**config.mk**
```make
export PLATFORM = asap7
export DESIGN_NAME = pad_poll_scheduler_flat
export DESIGN_NICKNAME = d
export VERILOG_FILES = /design/src/rtl/pad_poll_scheduler_if.sv /design/src/rtl/pad_poll_scheduler.sv /design/src/flat_wrapper.sv
export SDC_FILE = /design/constraint.sdc
export NUM_CORES = 1
export LEC_CHECK = 0
export ABC_AREA = 1
export BUFFER_PORTS_ARGS = -buffer_cell BUFx2_ASAP7_75t_R
export CORE_MARGIN = 1
export CORE_UTILIZATION = 50
export CORNER = TC
export DETAILED_ROUTE_END_ITERATION = 8
export PLACE_DENSITY = 0.78
export SYNTH_ARGS = -nofsm -noshare
export SYNTH_HDL_FRONTEND = slang
export SYNTH_SLANG_ARGS = --single-unit
```
**constraint.sdc**
```tcl
# times in ps, capacitances in fF
create_clock -name i_clk -period 540 [get_ports i_clk]
set_input_delay 54 -clock i_clk [delete_from_list [all_inputs] [get_ports i_clk]]
set_output_delay 54 -clock i_clk [all_outputs]
set_load 1 [all_outputs]
```
**src/rtl/pad_poll_scheduler_if.sv**
```systemverilog
// -----------------------------------------------------------------------------
// pad_poll_scheduler_if
// Bundles the poll request, pad-facing lines and snapshot handshake of the
// controller-port poll scheduler.
//   poll_req      : single-cycle poll request (frame timing -> scheduler)
//   mode1/mode2   : per-port pad type, 0 = NES (8 bits), 1 = SNES (16 bits)
//   data1/data2   : serial pad data, active low, already synchronised
//   ack           : consumer accepts the current snapshot
//   strobe_latch  : latch line to both pads
//   shift_clock   : shift clock to both pads, idles high
//   busy          : poll sequence in progress
//   buttons1/2    : captured buttons, active high
//   valid         : snapshot available
//   overrun       : an unacknowledged snapshot was overwritten
// master = requester / pads / consumer side, slave = scheduler.
// -----------------------------------------------------------------------------
interface pad_poll_scheduler_if;
    logic        poll_req;
    logic        mode1;
    logic        mode2;
    logic        data1;
    logic        data2;
    logic        ack;
    logic        strobe_latch;
    logic        shift_clock;
    logic        busy;
    logic [15:0] buttons1;
    logic [15:0] buttons2;
    logic        valid;
    logic        overrun;

    modport master (
        output poll_req, mode1, mode2, data1, data2, ack,
        input  strobe_latch, shift_clock, busy, buttons1, buttons2, valid, overrun
    );

    modport slave (
        input  poll_req, mode1, mode2, data1, data2, ack,
        output strobe_latch, shift_clock, busy, buttons1, buttons2, valid, overrun
    );
endinterface

```
**src/rtl/pad_poll_scheduler.sv**
```systemverilog
// -----------------------------------------------------------------------------
// pad_poll_scheduler
// Runs the shared latch/shift sequence for both controller ports once per
// poll request and publishes a button word per port through valid/ack.
// Ports:
//   i_clk    : system clock, rising edge
//   i_rst_n  : asynchronous active-low reset
//   bus      : pad_poll_scheduler_if.slave (request, pad lines, snapshot)
// Parameters:
//   LATCH_CYCLES : cycles the latch line is held high per poll (>=1)
//   HALF_CYCLES  : cycles per shift-clock half period and post-latch settle (>=1)
// -----------------------------------------------------------------------------

// Per-port shadow register. Collects sampled bits for one pad and presents
// the word as it will look after the current sample, with the NES upper
// byte forced to zero.
module pad_poll_port (
    input  logic        i_clk,
    input  logic        i_rst_n,
    input  logic        i_clr,
    input  logic        i_smp,
    input  logic [3:0]  i_bit,
    input  logic        i_data_n,
    input  logic        i_nes,
    output logic [15:0] o_word_nxt
);
    logic [15:0] r_shadow;
    logic [15:0] w_shadow_nxt;

    always_comb begin
        w_shadow_nxt = r_shadow;
        if (i_smp) w_shadow_nxt[i_bit] = ~i_data_n;
    end

    assign o_word_nxt = i_nes ? {8'h00, w_shadow_nxt[7:0]} : w_shadow_nxt;

    always_ff @(posedge i_clk or negedge i_rst_n) begin
        if (!i_rst_n)   r_shadow <= '0;
        else if (i_clr) r_shadow <= '0;
        else if (i_smp) r_shadow <= w_shadow_nxt;
    end
endmodule

module pad_poll_scheduler #(
    parameter int LATCH_CYCLES = 600,
    parameter int HALF_CYCLES  = 300
) (
    input logic                 i_clk,
    input logic                 i_rst_n,
    pad_poll_scheduler_if.slave bus
);
    localparam int NUM_PORTS = 2;
    localparam int MAXC      = (LATCH_CYCLES > HALF_CYCLES) ? LATCH_CYCLES : HALF_CYCLES;
    localparam int CW        = $clog2(MAXC + 1);
    localparam logic [CW-1:0] LAST_L = CW'(LATCH_CYCLES - 1);
    localparam logic [CW-1:0] LAST_H = CW'(HALF_CYCLES - 1);

    typedef enum logic [2:0] {
        S_IDLE, S_LATCH, S_SETTLE, S_SHIFT_LO, S_SHIFT_HI, S_DONE
    } state_t;

    state_t                       r_state;
    logic [CW-1:0]                r_cnt;
    logic [3:0]                   r_bit;
    logic [NUM_PORTS-1:0]         r_mode;
    logic                         r_pending;
    logic                         r_strobe;
    logic                         r_shclk;
    logic                         r_busy;
    logic                         r_valid;
    logic                         r_overrun;
    logic [NUM_PORTS-1:0][15:0]   r_buttons;

    logic                         w_half_end;
    logic                         w_smp;
    logic                         w_n16;
    logic                         w_last_bit;
    logic                         w_start;
    logic [NUM_PORTS-1:0]         w_mode_in;
    logic [NUM_PORTS-1:0]         w_data_n;
    logic [NUM_PORTS-1:0][15:0]   w_word_nxt;

    assign w_mode_in  = {bus.mode2, bus.mode1};
    assign w_data_n   = {bus.data2, bus.data1};
    assign w_half_end = (r_cnt == LAST_H);
    // Bit 0 is taken at the end of SETTLE, later bits at the end of SHIFT_HI.
    assign w_smp      = w_half_end && ((r_state == S_SETTLE) || (r_state == S_SHIFT_HI));
    assign w_n16      = |r_mode;
    assign w_last_bit = (r_bit == (w_n16 ? 4'd15 : 4'd7));
    // A sequence starts from IDLE on a request, or straight out of DONE when
    // a request is queued or arrives during DONE itself.
    assign w_start    = ((r_state == S_IDLE) && bus.poll_req) ||
                        ((r_state == S_DONE) && (r_pending || bus.poll_req));

    genvar gp;
    generate
        for (gp = 0; gp < NUM_PORTS; gp++) begin : g_port
            pad_poll_port u_port (
                .i_clk      (i_clk),
                .i_rst_n    (i_rst_n),
                .i_clr      (w_start),
                .i_smp      (w_smp),
                .i_bit      (r_bit),
                .i_data_n   (w_data_n[gp]),
                .i_nes      (~r_mode[gp]),
                .o_word_nxt (w_word_nxt[gp])
            );
        end
    endgenerate

    always_ff @(posedge i_clk or negedge i_rst_n) begin
        if (!i_rst_n) begin
            r_state   <= S_IDLE;
            r_cnt     <= '0;
            r_bit     <= '0;
            r_mode    <= '0;
            r_pending <= 1'b0;
            r_strobe  <= 1'b0;
            r_shclk   <= 1'b1;
            r_busy    <= 1'b0;
            r_valid   <= 1'b0;
            r_overrun <= 1'b0;
            r_buttons <= '0;
        end else begin
            if (bus.ack && r_valid) begin
                r_valid   <= 1'b0;
                r_overrun <= 1'b0;
            end
            // Requests while busy collapse into a single queued poll.
            if (bus.poll_req && r_busy) r_pending <= 1'b1;

            if (w_start) begin
                r_state   <= S_LATCH;
                r_cnt     <= '0;
                r_bit     <= '0;
                r_mode    <= w_mode_in;
                r_pending <= 1'b0;
                r_strobe  <= 1'b1;
                r_shclk   <= 1'b1;
                r_busy    <= 1'b1;
            end else begin
                case (r_state)
                    S_LATCH: begin
                        if (r_cnt == LAST_L) begin
                            r_cnt    <= '0;
                            r_strobe <= 1'b0;
                            r_state  <= S_SETTLE;
                        end else begin
                            r_cnt <= r_cnt + CW'(1);
                        end
                    end
                    S_SETTLE: begin
                        if (w_half_end) begin
                            r_cnt   <= '0;
                            r_bit   <= 4'd1;
                            r_shclk <= 1'b0;
                            r_state <= S_SHIFT_LO;
                        end else begin
                            r_cnt <= r_cnt + CW'(1);
                        end
                    end
                    S_SHIFT_LO: begin
                        if (w_half_end) begin
                            r_cnt   <= '0;
                            r_shclk <= 1'b1;
                            r_state <= S_SHIFT_HI;
                        end else begin
                            r_cnt <= r_cnt + CW'(1);
                        end
                    end
                    S_SHIFT_HI: begin
                        if (w_half_end) begin
                            r_cnt <= '0;
                            if (w_last_bit) begin
                                // The snapshot is published on the edge that
                                // enters DONE, so Valid/Buttons are visible
                                // during DONE. An Ack sampled on this same edge
                                // targets the old snapshot: the new one stays
                                // valid and no overrun is flagged.
                                r_buttons <= w_word_nxt;
                                r_valid   <= 1'b1;
                                r_overrun <= r_valid && !bus.ack;
                                r_state   <= S_DONE;
                            end else begin
                                r_bit   <= r_bit + 4'd1;
                                r_shclk <= 1'b0;
                                r_state <= S_SHIFT_LO;
                            end
                        end else begin
                            r_cnt <= r_cnt + CW'(1);
                        end
                    end
                    S_DONE: begin
                        // No queued request here (w_start handles that case).
                        r_busy  <= 1'b0;
                        r_state <= S_IDLE;
                    end
                    default: begin
                        r_state <= S_IDLE;
                    end
                endcase
            end
        end
    end

    assign bus.strobe_latch = r_strobe;
    assign bus.shift_clock  = r_shclk;
    assign bus.busy         = r_busy;
    assign bus.buttons1     = r_buttons[0];
    assign bus.buttons2     = r_buttons[1];
    assign bus.valid        = r_valid;
    assign bus.overrun      = r_overrun;
endmodule
```
**src/flat_wrapper.sv**
```systemverilog
// flat-port wrapper written by rule: the top's interface ports become plain ports
module pad_poll_scheduler_flat 
#(
    parameter int LATCH_CYCLES = 600,
    parameter int HALF_CYCLES  = 300
)
  (i_clk, i_rst_n, bus_poll_req, bus_mode1, bus_mode2, bus_data1, bus_data2, bus_ack, bus_strobe_latch, bus_shift_clock, bus_busy, bus_buttons1, bus_buttons2, bus_valid, bus_overrun);
  pad_poll_scheduler_if bus_i ();
  input logic i_clk;
  input logic i_rst_n;
  input wire logic [$bits(bus_i.poll_req)-1:0] bus_poll_req;
  input wire logic [$bits(bus_i.mode1)-1:0] bus_mode1;
  input wire logic [$bits(bus_i.mode2)-1:0] bus_mode2;
  input wire logic [$bits(bus_i.data1)-1:0] bus_data1;
  input wire logic [$bits(bus_i.data2)-1:0] bus_data2;
  input wire logic [$bits(bus_i.ack)-1:0] bus_ack;
  output wire logic [$bits(bus_i.strobe_latch)-1:0] bus_strobe_latch;
  output wire logic [$bits(bus_i.shift_clock)-1:0] bus_shift_clock;
  output wire logic [$bits(bus_i.busy)-1:0] bus_busy;
  output wire logic [$bits(bus_i.buttons1)-1:0] bus_buttons1;
  output wire logic [$bits(bus_i.buttons2)-1:0] bus_buttons2;
  output wire logic [$bits(bus_i.valid)-1:0] bus_valid;
  output wire logic [$bits(bus_i.overrun)-1:0] bus_overrun;
  assign bus_i.poll_req = bus_poll_req;
  assign bus_i.mode1 = bus_mode1;
  assign bus_i.mode2 = bus_mode2;
  assign bus_i.data1 = bus_data1;
  assign bus_i.data2 = bus_data2;
  assign bus_i.ack = bus_ack;
  assign bus_strobe_latch = bus_i.strobe_latch;
  assign bus_shift_clock = bus_i.shift_clock;
  assign bus_busy = bus_i.busy;
  assign bus_buttons1 = bus_i.buttons1;
  assign bus_buttons2 = bus_i.buttons2;
  assign bus_valid = bus_i.valid;
  assign bus_overrun = bus_i.overrun;
  pad_poll_scheduler #(.LATCH_CYCLES(LATCH_CYCLES), .HALF_CYCLES(HALF_CYCLES)) u_core (.i_clk(i_clk), .i_rst_n(i_rst_n), .bus(bus_i));
endmodule
```
==> impl_metrics.tcl, run 1 <==
set metrics [dict create \
    slew_violations 0 \
    setup_tns_ps 0 \
    start_util 0.512 \
    multi_input_area_um2 40.9 \
    vias 5179 \
    crit_type "flip-flop to flip-flop" \
    die_area_um2 215 \
    ys.flop_type "DFFASRHQNx1" \
    min_to "u_core.r_mode[0]$_DFFE_PN0P_" \
    drt-wirelength-per-cell_um 1.83 \
    intPower_uw 211 \
    p_sw_frac 0.267 \
    routed-wl-m3_um 741 \
    cts_buffer_depth 2 \
    grt_pass1_vias 4914 \
    vias_per_cell 6.59 \
    cts.sinks 89 \
    cp-end-kind "flip-flop" \
    fin_crit_ps 404 \
    htreeDepth 3 \
    grt_overflow 0 \
    p_leak_uw 0.0668 \
    rsz0062_at_grt "false" \
    port_buffers 44 \
    ys_seq_area_frac 0.420 \
    finalCritPeriodShare 0.749 \
    yosysWarnings 1 \
    r2r_slack_ps 136 \
    ys_types 29 \
    rows 46 \
    syn_to_final_growth_pct 11.6 \
    cts_buffers 9 \
    hold_viol_final 0 \
    setup_viol 0 \
    cts_resized 0 \
    ios 45 \
    r2r_cells 8 \
    dieWidth_um 14.7 \
    required_ps 599 \
    worst-path-max-fanout 23 \
    track_usage 0.0846 \
    final_cell_count_no_fill 786 \
    ff_latch_area_um2 33.7 \
    maxCapViolCount 0 \
    hold_path_depth 2 \
    outcome "completed" \
    wl_m2_um 536 \
    gp_congestion 0.560 \
    clk_pin_slew_worst_paths_ps 26 \
    synth_area_per_cell_um2 0.140 \
    cts_tree "done" \
    synthCells 573 \
    slew_headroom 0.314 \
    clock_skew_ps 5.33 \
    timing.fmax_ghz 2.47 \
    cp.arrival_ps 463 \
    combPwrFrac 0.069 \
    tightest_slew_ps 219 \
    reg2reg_from "u_core.r_state[0]$_DFFE_PN0P_" \
    dp.cells 773 \
    final.fill_count 802 \
    ctsHoldBuffers 0 \
    worstSkewPairLatency_ps 66 \
    cts_setup_buffers 0 \
    min_from "bus_mode1" \
    power_switching_uw 76.7 \
    wl_m4_um 119 \
    grt_pass1_wl_um 2350 \
    powerDensity_nw_per_um2 3210 \
    first_iter_violations 102 \
    layout.nets 700 \
    routed.top_layer "M5" \
    antenna_cells 0 \
    ys_ff_latch 89 \
    r2r-end "u_core.r_bit[3]$_DFFE_PN0P_" \
    seq_power_share 0.545 \
    ant_nets 0 \
    drcViolationCount 0 \
    ys_async_sr_fraction 1.00 \
    drt_wl_total_um 1440 \
    drive_above_1_share 0.182 \
    hold_class "input port to flip-flop" \
    grt_max_degree 60 \
    p_clk_frac 0.386 \
    core_um2 157 \
    startpoint_type "flip-flop" \
    hpwlAfterDp_um 1060 \
    die_h_um 14.7 \
    first_pass_iters 4 \
    syn_area_um2 80.4 \
    cts_root_buffer "BUFx4" \
    vdd_ir_drop_max_v 0.00128 \
]
cells by family after synthesis:
logic type | synth area share
AO/OA/AOI/OAI | 0.193
other | 0.000544
buffers and inverters | 0.0702
AND/OR/NAND/NOR | 0.311
XOR/XNOR | 0.00599
flip-flops | 0.420
worst max-delay path by stage:
stage	end	from	cells past startpoint	slack (ps)
after floorplan	u_core.r_cnt[4]$_DFFE_PN0P_	u_core.r_state[0]$_DFFE_PN0P_	8	230
after global placement	u_core.r_bit[3]$_DFFE_PN0P_	u_core.r_state[0]$_DFFE_PN0P_	8	160
after detailed placement	u_core.r_bit[3]$_DFFE_PN0P_	u_core.r_state[0]$_DFFE_PN0P_	8	151
after CTS	u_core.r_bit[3]$_DFFE_PN0P_	u_core.r_state[0]$_DFFE_PN0P_	8	144
after global routing	u_core.r_bit[3]$_DFFE_PN0P_	u_core.r_state[0]$_DFFE_PN0P_	8	120
final	u_core.r_bit[3]$_DFFE_PN0P_	u_core.r_state[0]$_DFFE_PN0P_	8	136
area by class of cell:
type | instances | share of cell area
multi-input combinational | 383 | 0.457
timing repair buffer | 48 | 0.0398
tie | 89 | 0.0434
tap | 92 | 0.0299
clock buffer | 13 | 0.0169
sequential | 89 | 0.376
inverter | 72 | 0.0369
through the flow:
| step | cell area, um^2 | util | setup slack (ps) | hold WS [ps] | total power (uW) |
|---|---|---|---|---|---|
| 3_3_place_gp | 88.1 | 0.562 | 160 | 58.4 | 181 |
| 5_1_grt | 89.7 | 0.571 | 120 | 2.84 | 296 |
| 2_1_floorplan | 84.2 | - | 230 | 27.3 | 175 |
| 4_1_cts | 89.7 | 0.571 | 144 | 5.74 | 288 |
| 3_5_place_dp | 88.1 | 0.562 | 151 | 59.0 | 181 |
| 6_report | 89.7 | 0.571 | 136 | 6.65 | 287 |
flip-flops by register name, indices dropped and copies added (netlist names):
register                       count
u_core.bus.valid                   1
u_core.bus.strobe_latch            1
u_core.bus.buttons2               16
u_core.bus.buttons1               16
u_core.bus.overrun                 1
u_core.r_state                     3
u_core.bus.shift_clock             1
u_core.bus.busy                    1
u_core.r_pending                   1
u_core.r_cnt                      10
u_core.r_mode                      2
u_core.r_bit                       4
u_core.g_port.u_port.r_shadow     32
Yosys cell counts, types with 10 or more instances:
cell	instances	area, um^2
NAND2x1	92	8.05
AND3x1	18	1.57
NAND3x1	29	4.65
BUFx2	16	1.17
AOI21x1	43	5.02
AO21x1	10	0.875
DFFASRHQNx1	89	33.7
INVx1	65	2.84
NOR2x1	70	6.12
OA21x2	35	3.57
OAI21x1	48	5.60
NOR3x1	12	1.92
cell usage in the layout, fill, tap and decap left out:
cell          n
INVx2         5
XOR2x2        3
OA211x2       1
DFFASRHQNx1  89
NOR2x1       70
AOI22x1       1
NAND3x1      29
NAND2x1      92
BUFx4         9
NAND2x2       3
AOI21x1      43
INVx1        65
NOR2x2        5
BUFx3         5
TIEHIx1      89
BUFx2        44
AND2x2        5
AOI211x1      1
AND4x1        1
OA21x2       35
AO21x1       10
OAI21x1      48
OR2x2         4
BUFx8         3
NOR3x2        1
NOR3x1       12
INVx4         2
NAND3x2       1
AND3x1       18
critical path: stages, from the launching register on:
cell	delay [ps]
DFFASRHQNx1	87
NAND2x1	27
NOR2x1	21
OAI21x1	60
BUFx3	58
AND3x1	59
INVx1	32
NAND2x1	30
OAI21x1	12
routing by layer:
| layer | vias to the layer above | track usage |
|---|---|---|
| M1 | 1970 | - |
| M3 | 248 | 0.170 |
| M6 | 0 | 0 |
| M2 | 2917 | 0.197 |
| M7 | - | 0 |
| M5 | 0 | 0.0219 |
| M4 | 44 | 0.0238 |
power by group through the flow:
stage / logic [uW] / registers (uW) / clock network (uW)
2_1_floorplan: 14.0 / 161 / 0
3_3_place_gp: 19.2 / 161 / 0
3_5_place_dp: 19.6 / 162 / 0
4_1_cts: 19.6 / 157 / 112
5_1_grt: 21.1 / 157 / 119
6_report: 19.7 / 157 / 111
Power figures use the tool's default switching activity.
==> run 2: changes to the inputs <==
Settings changed: PLACE_DENSITY 0.78 to 0.81.
Clock period 540 ps to 330 ps, I/O delays scaled along.
==> run 2 against run 1 <==
Non-clock buffer count is 41 higher. Global-route usage increased by 0.42 points. Clock skew grew 0.87 ps. Die area stayed put. Core utilization up 2.5 points. Largest power group unchanged. Highest routed layer unchanged.
==> impl_metrics.tcl, run 2 (synthesis results as in run 1) <==
set metrics [dict create \
    htreeDepth 3 \
    fin_crit_ps 319 \
    core_um2 157 \
    ant_nets 0 \
    place_ws_ps -0.307 \
    layout.nets 741 \
    powerDensity_nw_per_um2 5210 \
    drive_above_1_share 0.233 \
    dieWidth_um 14.7 \
    finalCritPeriodShare 0.965 \
    seq_power_share 0.526 \
    grt_pass1_wl_um 2450 \
    worstSkewPairLatency_ps 67 \
    hold_class "input port to asynchronous set/reset pin" \
    timing.fmax_ghz 3.14 \
    wl_m4_um 131 \
    setup_viol 0 \
    start_util 0.512 \
    clk_pin_slew_worst_paths_ps 28 \
    slew_violations 0 \
    cts_buffers 9 \
    p_leak_uw 0.0748 \
    routed-wl-m3_um 793 \
    worst_slack_ps 11.4 \
    clock_skew_ps 6.20 \
    first_iter_violations 110 \
    vias_per_cell 6.48 \
    wl_m2_um 525 \
    die_h_um 14.7 \
    first_pass_iters 3 \
    cts_root_buffer "BUFx4" \
    p_sw_frac 0.270 \
    grt_overflow 0 \
    intPower_uw 356 \
    track_usage 0.0888 \
    cts.sinks 89 \
    hpwlAfterDp_um 1090 \
    maxCapViolCount 0 \
    mostFrequentLayoutCells "NAND2x1, DFFASRHQNx1, TIEHIx1" \
    port_buffers 44 \
    antenna_cells 0 \
    hold_viol_final 0 \
    total_power_uw 488 \
    rsz0062_at_grt "false" \
    largest_reg_flops 32 \
    power_switching_uw 132 \
    outcome "completed" \
    drt-wirelength-per-cell_um 1.80 \
    drt_wl_total_um 1490 \
    grt_pass1_vias 5179 \
    cp.arrival_ps 365 \
    rows 46 \
    crit_type "flip-flop to flip-flop" \
    placed_area_um2 90.4 \
    cts_buffer_depth 2 \
    routed.top_layer "M5" \
    grt_max_degree 36 \
    drcViolationCount 0 \
    vdd_ir_drop_max_v 0.00218 \
    startpoint_type "flip-flop" \
    syn_to_final_growth_pct 16.5 \
    gp_congestion 0.541 \
    regMostFlops "u_core.g_port.u_port.r_shadow" \
    final_core_util 0.597 \
    p_clk_frac 0.403 \
    cp-end-kind "flip-flop" \
    final.fill_count 809 \
    cts_tree "done" \
    die_area_um2 215 \
    fin_area_um2 93.6 \
    slew_headroom 0.572 \
    worst-path-max-fanout 7 \
    combPwrFrac 0.071 \
    required_ps 377 \
    tightest_slew_ps 137 \
    layout.cells.most_common "NAND2x1" \
    vias 5377 \
    ios 45 \
]
-- run 2: cell count changes in the layout (fill, tap and decap cells not counted) --
cell,previous run,this run
BUFx10,0,1
BUFx2,44,55
BUFx3,5,34
BUFx6f,0,3
BUFx8,3,2
INVx1,65,64
INVx2,5,6
INVx4,2,3
NAND2x1,92,91
NAND2x2,3,4
-- run 2: cell type report --
| type | count | area [um^2] | area share |
|---|---|---|---|
| clock inverters | 1 | 0.0875 | 0.000934 |
| well taps | 92 | 2.68 | 0.0287 |
| repair buffers | 89 | 7.20 | 0.0769 |
| clock buffers | 15 | 1.69 | 0.0181 |
| tie cells | 89 | 3.89 | 0.0416 |
| inverters | 72 | 3.32 | 0.0355 |
| flip-flops and latches | 89 | 33.7 | 0.360 |
| multi-input cells | 383 | 41.0 | 0.438 |
-- run 2: per-layer routing --
metal,vias up,GRT usage
M1,2055,-
M2,2977,0.199
M3,298,0.189
M4,47,0.0162
M5,0,0.0266
M6,0,0
M7,-,0
-- run 2: power by group through the flow --
stage	Sequential [uW]	Clock, uW	Combinational, uW
finish	256	197	34.7
global route	256	207	37.0
CTS	256	198	34.2
detailed placement	264	0	32.6
global placement	264	0	32.0
floorplan	264	0	22.8
-- run 2: final timing paths --
path / startpoint / to / slack (ps) / cells past startpoint
min in group i_clk: bus_ack / u_core.bus.valid$_DFF_PN0_ / 9 / 4
worst max register to register: u_core.r_state[2]$_DFFE_PN0P_ / u_core.r_cnt[6]$_DFFE_PN0P_ / 11 / 10
max in group asynchronous: i_rst_n / u_core.r_state[1]$_DFFE_PN0P_ / 235 / 5
worst min register to register: u_core.bus.overrun$_DFF_PN0_ / u_core.bus.overrun$_DFF_PN0_ / 59 / 1
worst max-delay path: u_core.r_state[2]$_DFFE_PN0P_ / u_core.r_cnt[6]$_DFFE_PN0P_ / 11 / 10
worst min-delay path: i_rst_n / u_core.bus.shift_clock$_DFFE_PN1P_ / 7 / 4
-- run 2: what timing repair did --
item,4_1_cts,5_1_grt
cloned,0,0
endpoints found under the setup margin,13,50
pin swaps,1,0
resized for setup,1,1
hold buffers,8,1
hold endpoints to repair,34,1
setup buffers,0,8
-- run 2: worst max-delay path, stage by stage (launching register included) --
cell         delay [ps]
DFFASRHQNx1          66
BUFx3                30
NAND2x1              16
NOR2x1               16
OAI21x1              38
NAND2x2              30
NOR2x2               30
INVx2                24
NAND2x1              23
NAND2x1              13
NOR2x1               10
-- run 2: stage by stage --
step                      cells  hold WS [ps]  TNS, ps
after floorplan             661          6.33        0
after global placement      797          49.5        0
after detailed placement    797          50.9   -0.307
after CTS                   821         0.927        0
after global routing        830          4.21        0
final                       830          7.46        0
==> run 3: changes to the inputs <==
Settings changed: ABC_AREA 1 to not set, PLACE_DENSITY 0.81 to not set, PLACE_DENSITY_LB_ADDON set to 0.15.
==> run 3 against run 2 <==
Worst hold slack worse by 2.8 ps. Critical endpoint unchanged. Clock power decreased by 6%. Global-route usage shrank 0.25 points. Synthesized cell count fell by 21%. Critical path depth shrank 4.
==> impl_metrics.tcl, run 3 <==
set metrics [dict create \
    outcome "completed" \
    grt_use_m3 0.177 \
    ios 45 \
    synth.most_common_cell "DFFASRHQNx1" \
    synthAdderAreaFrac 0 \
    total_power_uw 427 \
    synth_compound_gate_area_share 0.233 \
    ant_nets 0 \
    grt_pass1_wl_um 2060 \
    synth_xor_area_frac 0.00722 \
    vias_per_cell 6.68 \
    synthTopCellsByArea "DFFASRHQNx1, AO21x1, OAI21x1" \
    synth_comb_area_leader "compound AO/OA/AOI/OAI gates" \
    cp-end-kind "flip-flop" \
    netlist.area_leader.share 0.495 \
    busiest_layer "M2" \
    hpwlAfterDp_um 898 \
    vias 4688 \
    cts_buffer_depth 2 \
    hold_class "input port to flip-flop" \
    first_iter_violations 116 \
    synthCells 454 \
    first_pass_iters 4 \
    setup_viol 0 \
    antenna_cells 0 \
    path_delay_family "simple AND/OR/NAND/NOR gates" \
    core_um2 130 \
    mostFrequentLayoutCells "DFFASRHQNx1, TIEHIx1, INVx1, BUFx2, AO21x1" \
    p_leak_uw 0.0704 \
    cp.arrival_ps 385 \
    grt_pass1_vias 4398 \
    clock_skew_ps 4.54 \
    required_ps 389 \
    hold_viol_final 0 \
    cts_tree "done" \
    cts.sinks 87 \
    cp_common_cell "OR5x1" \
    start_util 0.511 \
    drt_wl_total_um 1210 \
    grt_overflow 0 \
    critPathLaunch "u_core.r_cnt[2]$_DFFE_PN0P_" \
    drt-wirelength-per-cell_um 1.73 \
    htreeDepth 3 \
    regMostFlops "u_core.g_port.u_port.r_shadow" \
    slew_violations 0 \
    whs_ps 4.68 \
    worstSkewPairLatency_ps 64 \
    crit_type "flip-flop to flip-flop" \
    maxCapViolCount 0 \
    crit_chain "OR3x1 -> OR5x1 -> OR5x1 -> OA211x2 -> AO21x1 -> AO21x2" \
    yosysWarnings 1 \
    cp_num_cells 6 \
    grt_max_degree 54 \
    clk_pin_slew_worst_paths_ps 25 \
    r2r_cells 6 \
    die_area_um2 184 \
    ys_seq_area_frac 0.495 \
    tightest_slew_ps 151 \
    largest_reg_flops 30 \
    drcViolationCount 0 \
    cts_buffers 9 \
    dieWidth_um 13.5 \
    fin_crit_ps 326 \
    ys_async_sr_fraction 1.00 \
    startpoint_type "flip-flop" \
    cpPeakStageDelay_ps 72 \
    syn_area_um2 66.7 \
    synth_area_leader_cell "DFFASRHQNx1" \
    vdd_ir_drop_max_v 0.00242 \
    grt.m2_usage 0.196 \
    crit_slowest_cell "DFFASRHQNx1" \
    ys_ff_latch 87 \
    synth_area_per_cell_um2 0.147 \
    port_buffers 44 \
    gp_congestion 0.569 \
    die_h_um 13.5 \
    yosys.area_share.simple 0.191 \
    layout.nets 621 \
    drive_above_1_share 0.252 \
    timing.fmax_ghz 3.07 \
    critical_path.endpoint "u_core.r_cnt[6]$_DFFE_PN0P_" \
    cts_root_buffer "BUFx4" \
    crit_buf_inv 0 \
    r2r_slack_ps 4 \
    ys.flop_type "DFFASRHQNx1" \
    final.fill_count 727 \
    rsz0062_at_grt "true" \
    powerDensity_nw_per_um2 5360 \
    netlist_top_cells_count "DFFASRHQNx1, INVx1, AO21x1, NOR2x1" \
    rows 42 \
    track_usage 0.0863 \
    gr-usage-m4 0.0201 \
    syn_to_final_growth_pct 19.5 \
    slew_headroom 0.527 \
    ff_latch_area_um2 33.0 \
    r2r-end "u_core.r_cnt[6]$_DFFE_PN0P_" \
    hold_path_depth 3 \
    ys_types 32 \
    finalCritPeriodShare 0.986 \
    multi_input_area_um2 28.8 \
    reg2reg_from "u_core.r_cnt[2]$_DFFE_PN0P_" \
    worst-path-max-fanout 12 \
]
-- run 3: worst min-delay path by stage --
| stage | from | endpoint | slack (ps) |
|---|---|---|---|
| floorplan | i_rst_n | u_core.bus.shift_clock$_DFFE_PN1P_ | 6 |
| global placement | bus_ack | u_core.bus.valid$_DFF_PN0_ | 49 |
| detailed placement | bus_ack | u_core.bus.valid$_DFF_PN0_ | 49 |
| CTS | bus_data1 | u_core.g_port[0].u_port.r_shadow[2]$_DFFE_PN0P_ | 0.8 |
| global route | bus_mode2 | u_core.r_mode[1]$_DFFE_PN0P_ | 0.1 |
| finish | bus_mode2 | u_core.r_mode[1]$_DFFE_PN0P_ | 5 |
-- run 3: through the flow --
step	worst slack (ps)	std cells	utilization	setup TNS [ps]	cell area, um^2
global route	-0.0465	702	0.611	-0.0465	79.7
global placement	10.4	672	0.589	0	76.8
finish	4.47	702	0.611	0	79.7
detailed placement	8.29	672	0.589	0	76.8
CTS	5.54	697	0.607	0	79.2
floorplan	-8.71	540	-	-15.2	70.5
-- run 3: final cells by class --
| type | count | area share |
|---|---|---|
| Sequential cell | 87 | 0.414 |
| Multi-Input combinational cell | 278 | 0.362 |
| Timing Repair Buffer | 91 | 0.0921 |
| Tie cell | 87 | 0.0478 |
| Inverter | 59 | 0.0326 |
| Tap cell | 84 | 0.0308 |
| Clock buffer | 14 | 0.0194 |
| Clock inverter | 2 | 0.00183 |
-- run 3: power breakdown --
| part | internal (uW) | switching, uW |
|---|---|---|
| combinational | 3.48 | 16.5 |
| sequential | 221 | 0.0000000000000133 |
| clock | 85.7 | 100 |
| total | 310 | 117 |
-- run 3: logic make-up after synthesis --
logic type,count (synthesis)
flip-flops,87
XOR/XNOR,3
AND/OR/NAND/NOR,136
buffers and inverters,88
AO/OA/AOI/OAI,139
other,1
-- run 3: worst min-delay path, cell delays in order --
cell,delay (ps)
BUFx2,15
BUFx2,17
AO21x1,20
-- run 3: layer usage --
| metal | vias up | wire [um] |
|---|---|---|
| M2 | 2604 | 459 |
| M7 | - | 0 |
| M5 | 0 | 33 |
| M4 | 37 | 100 |
| M1 | 1800 | - |
| M3 | 247 | 617 |
| M6 | 0 | 0 |
-- run 3: repair_timing --
item / 4_1_cts / 5_1_grt
hold buffers: 9 / 3
endpoints found under the hold margin: 37 / 10
setup buffers: 0 / 2
gates resized for setup: 0 / 2
setup endpoints to repair: 0 / 22
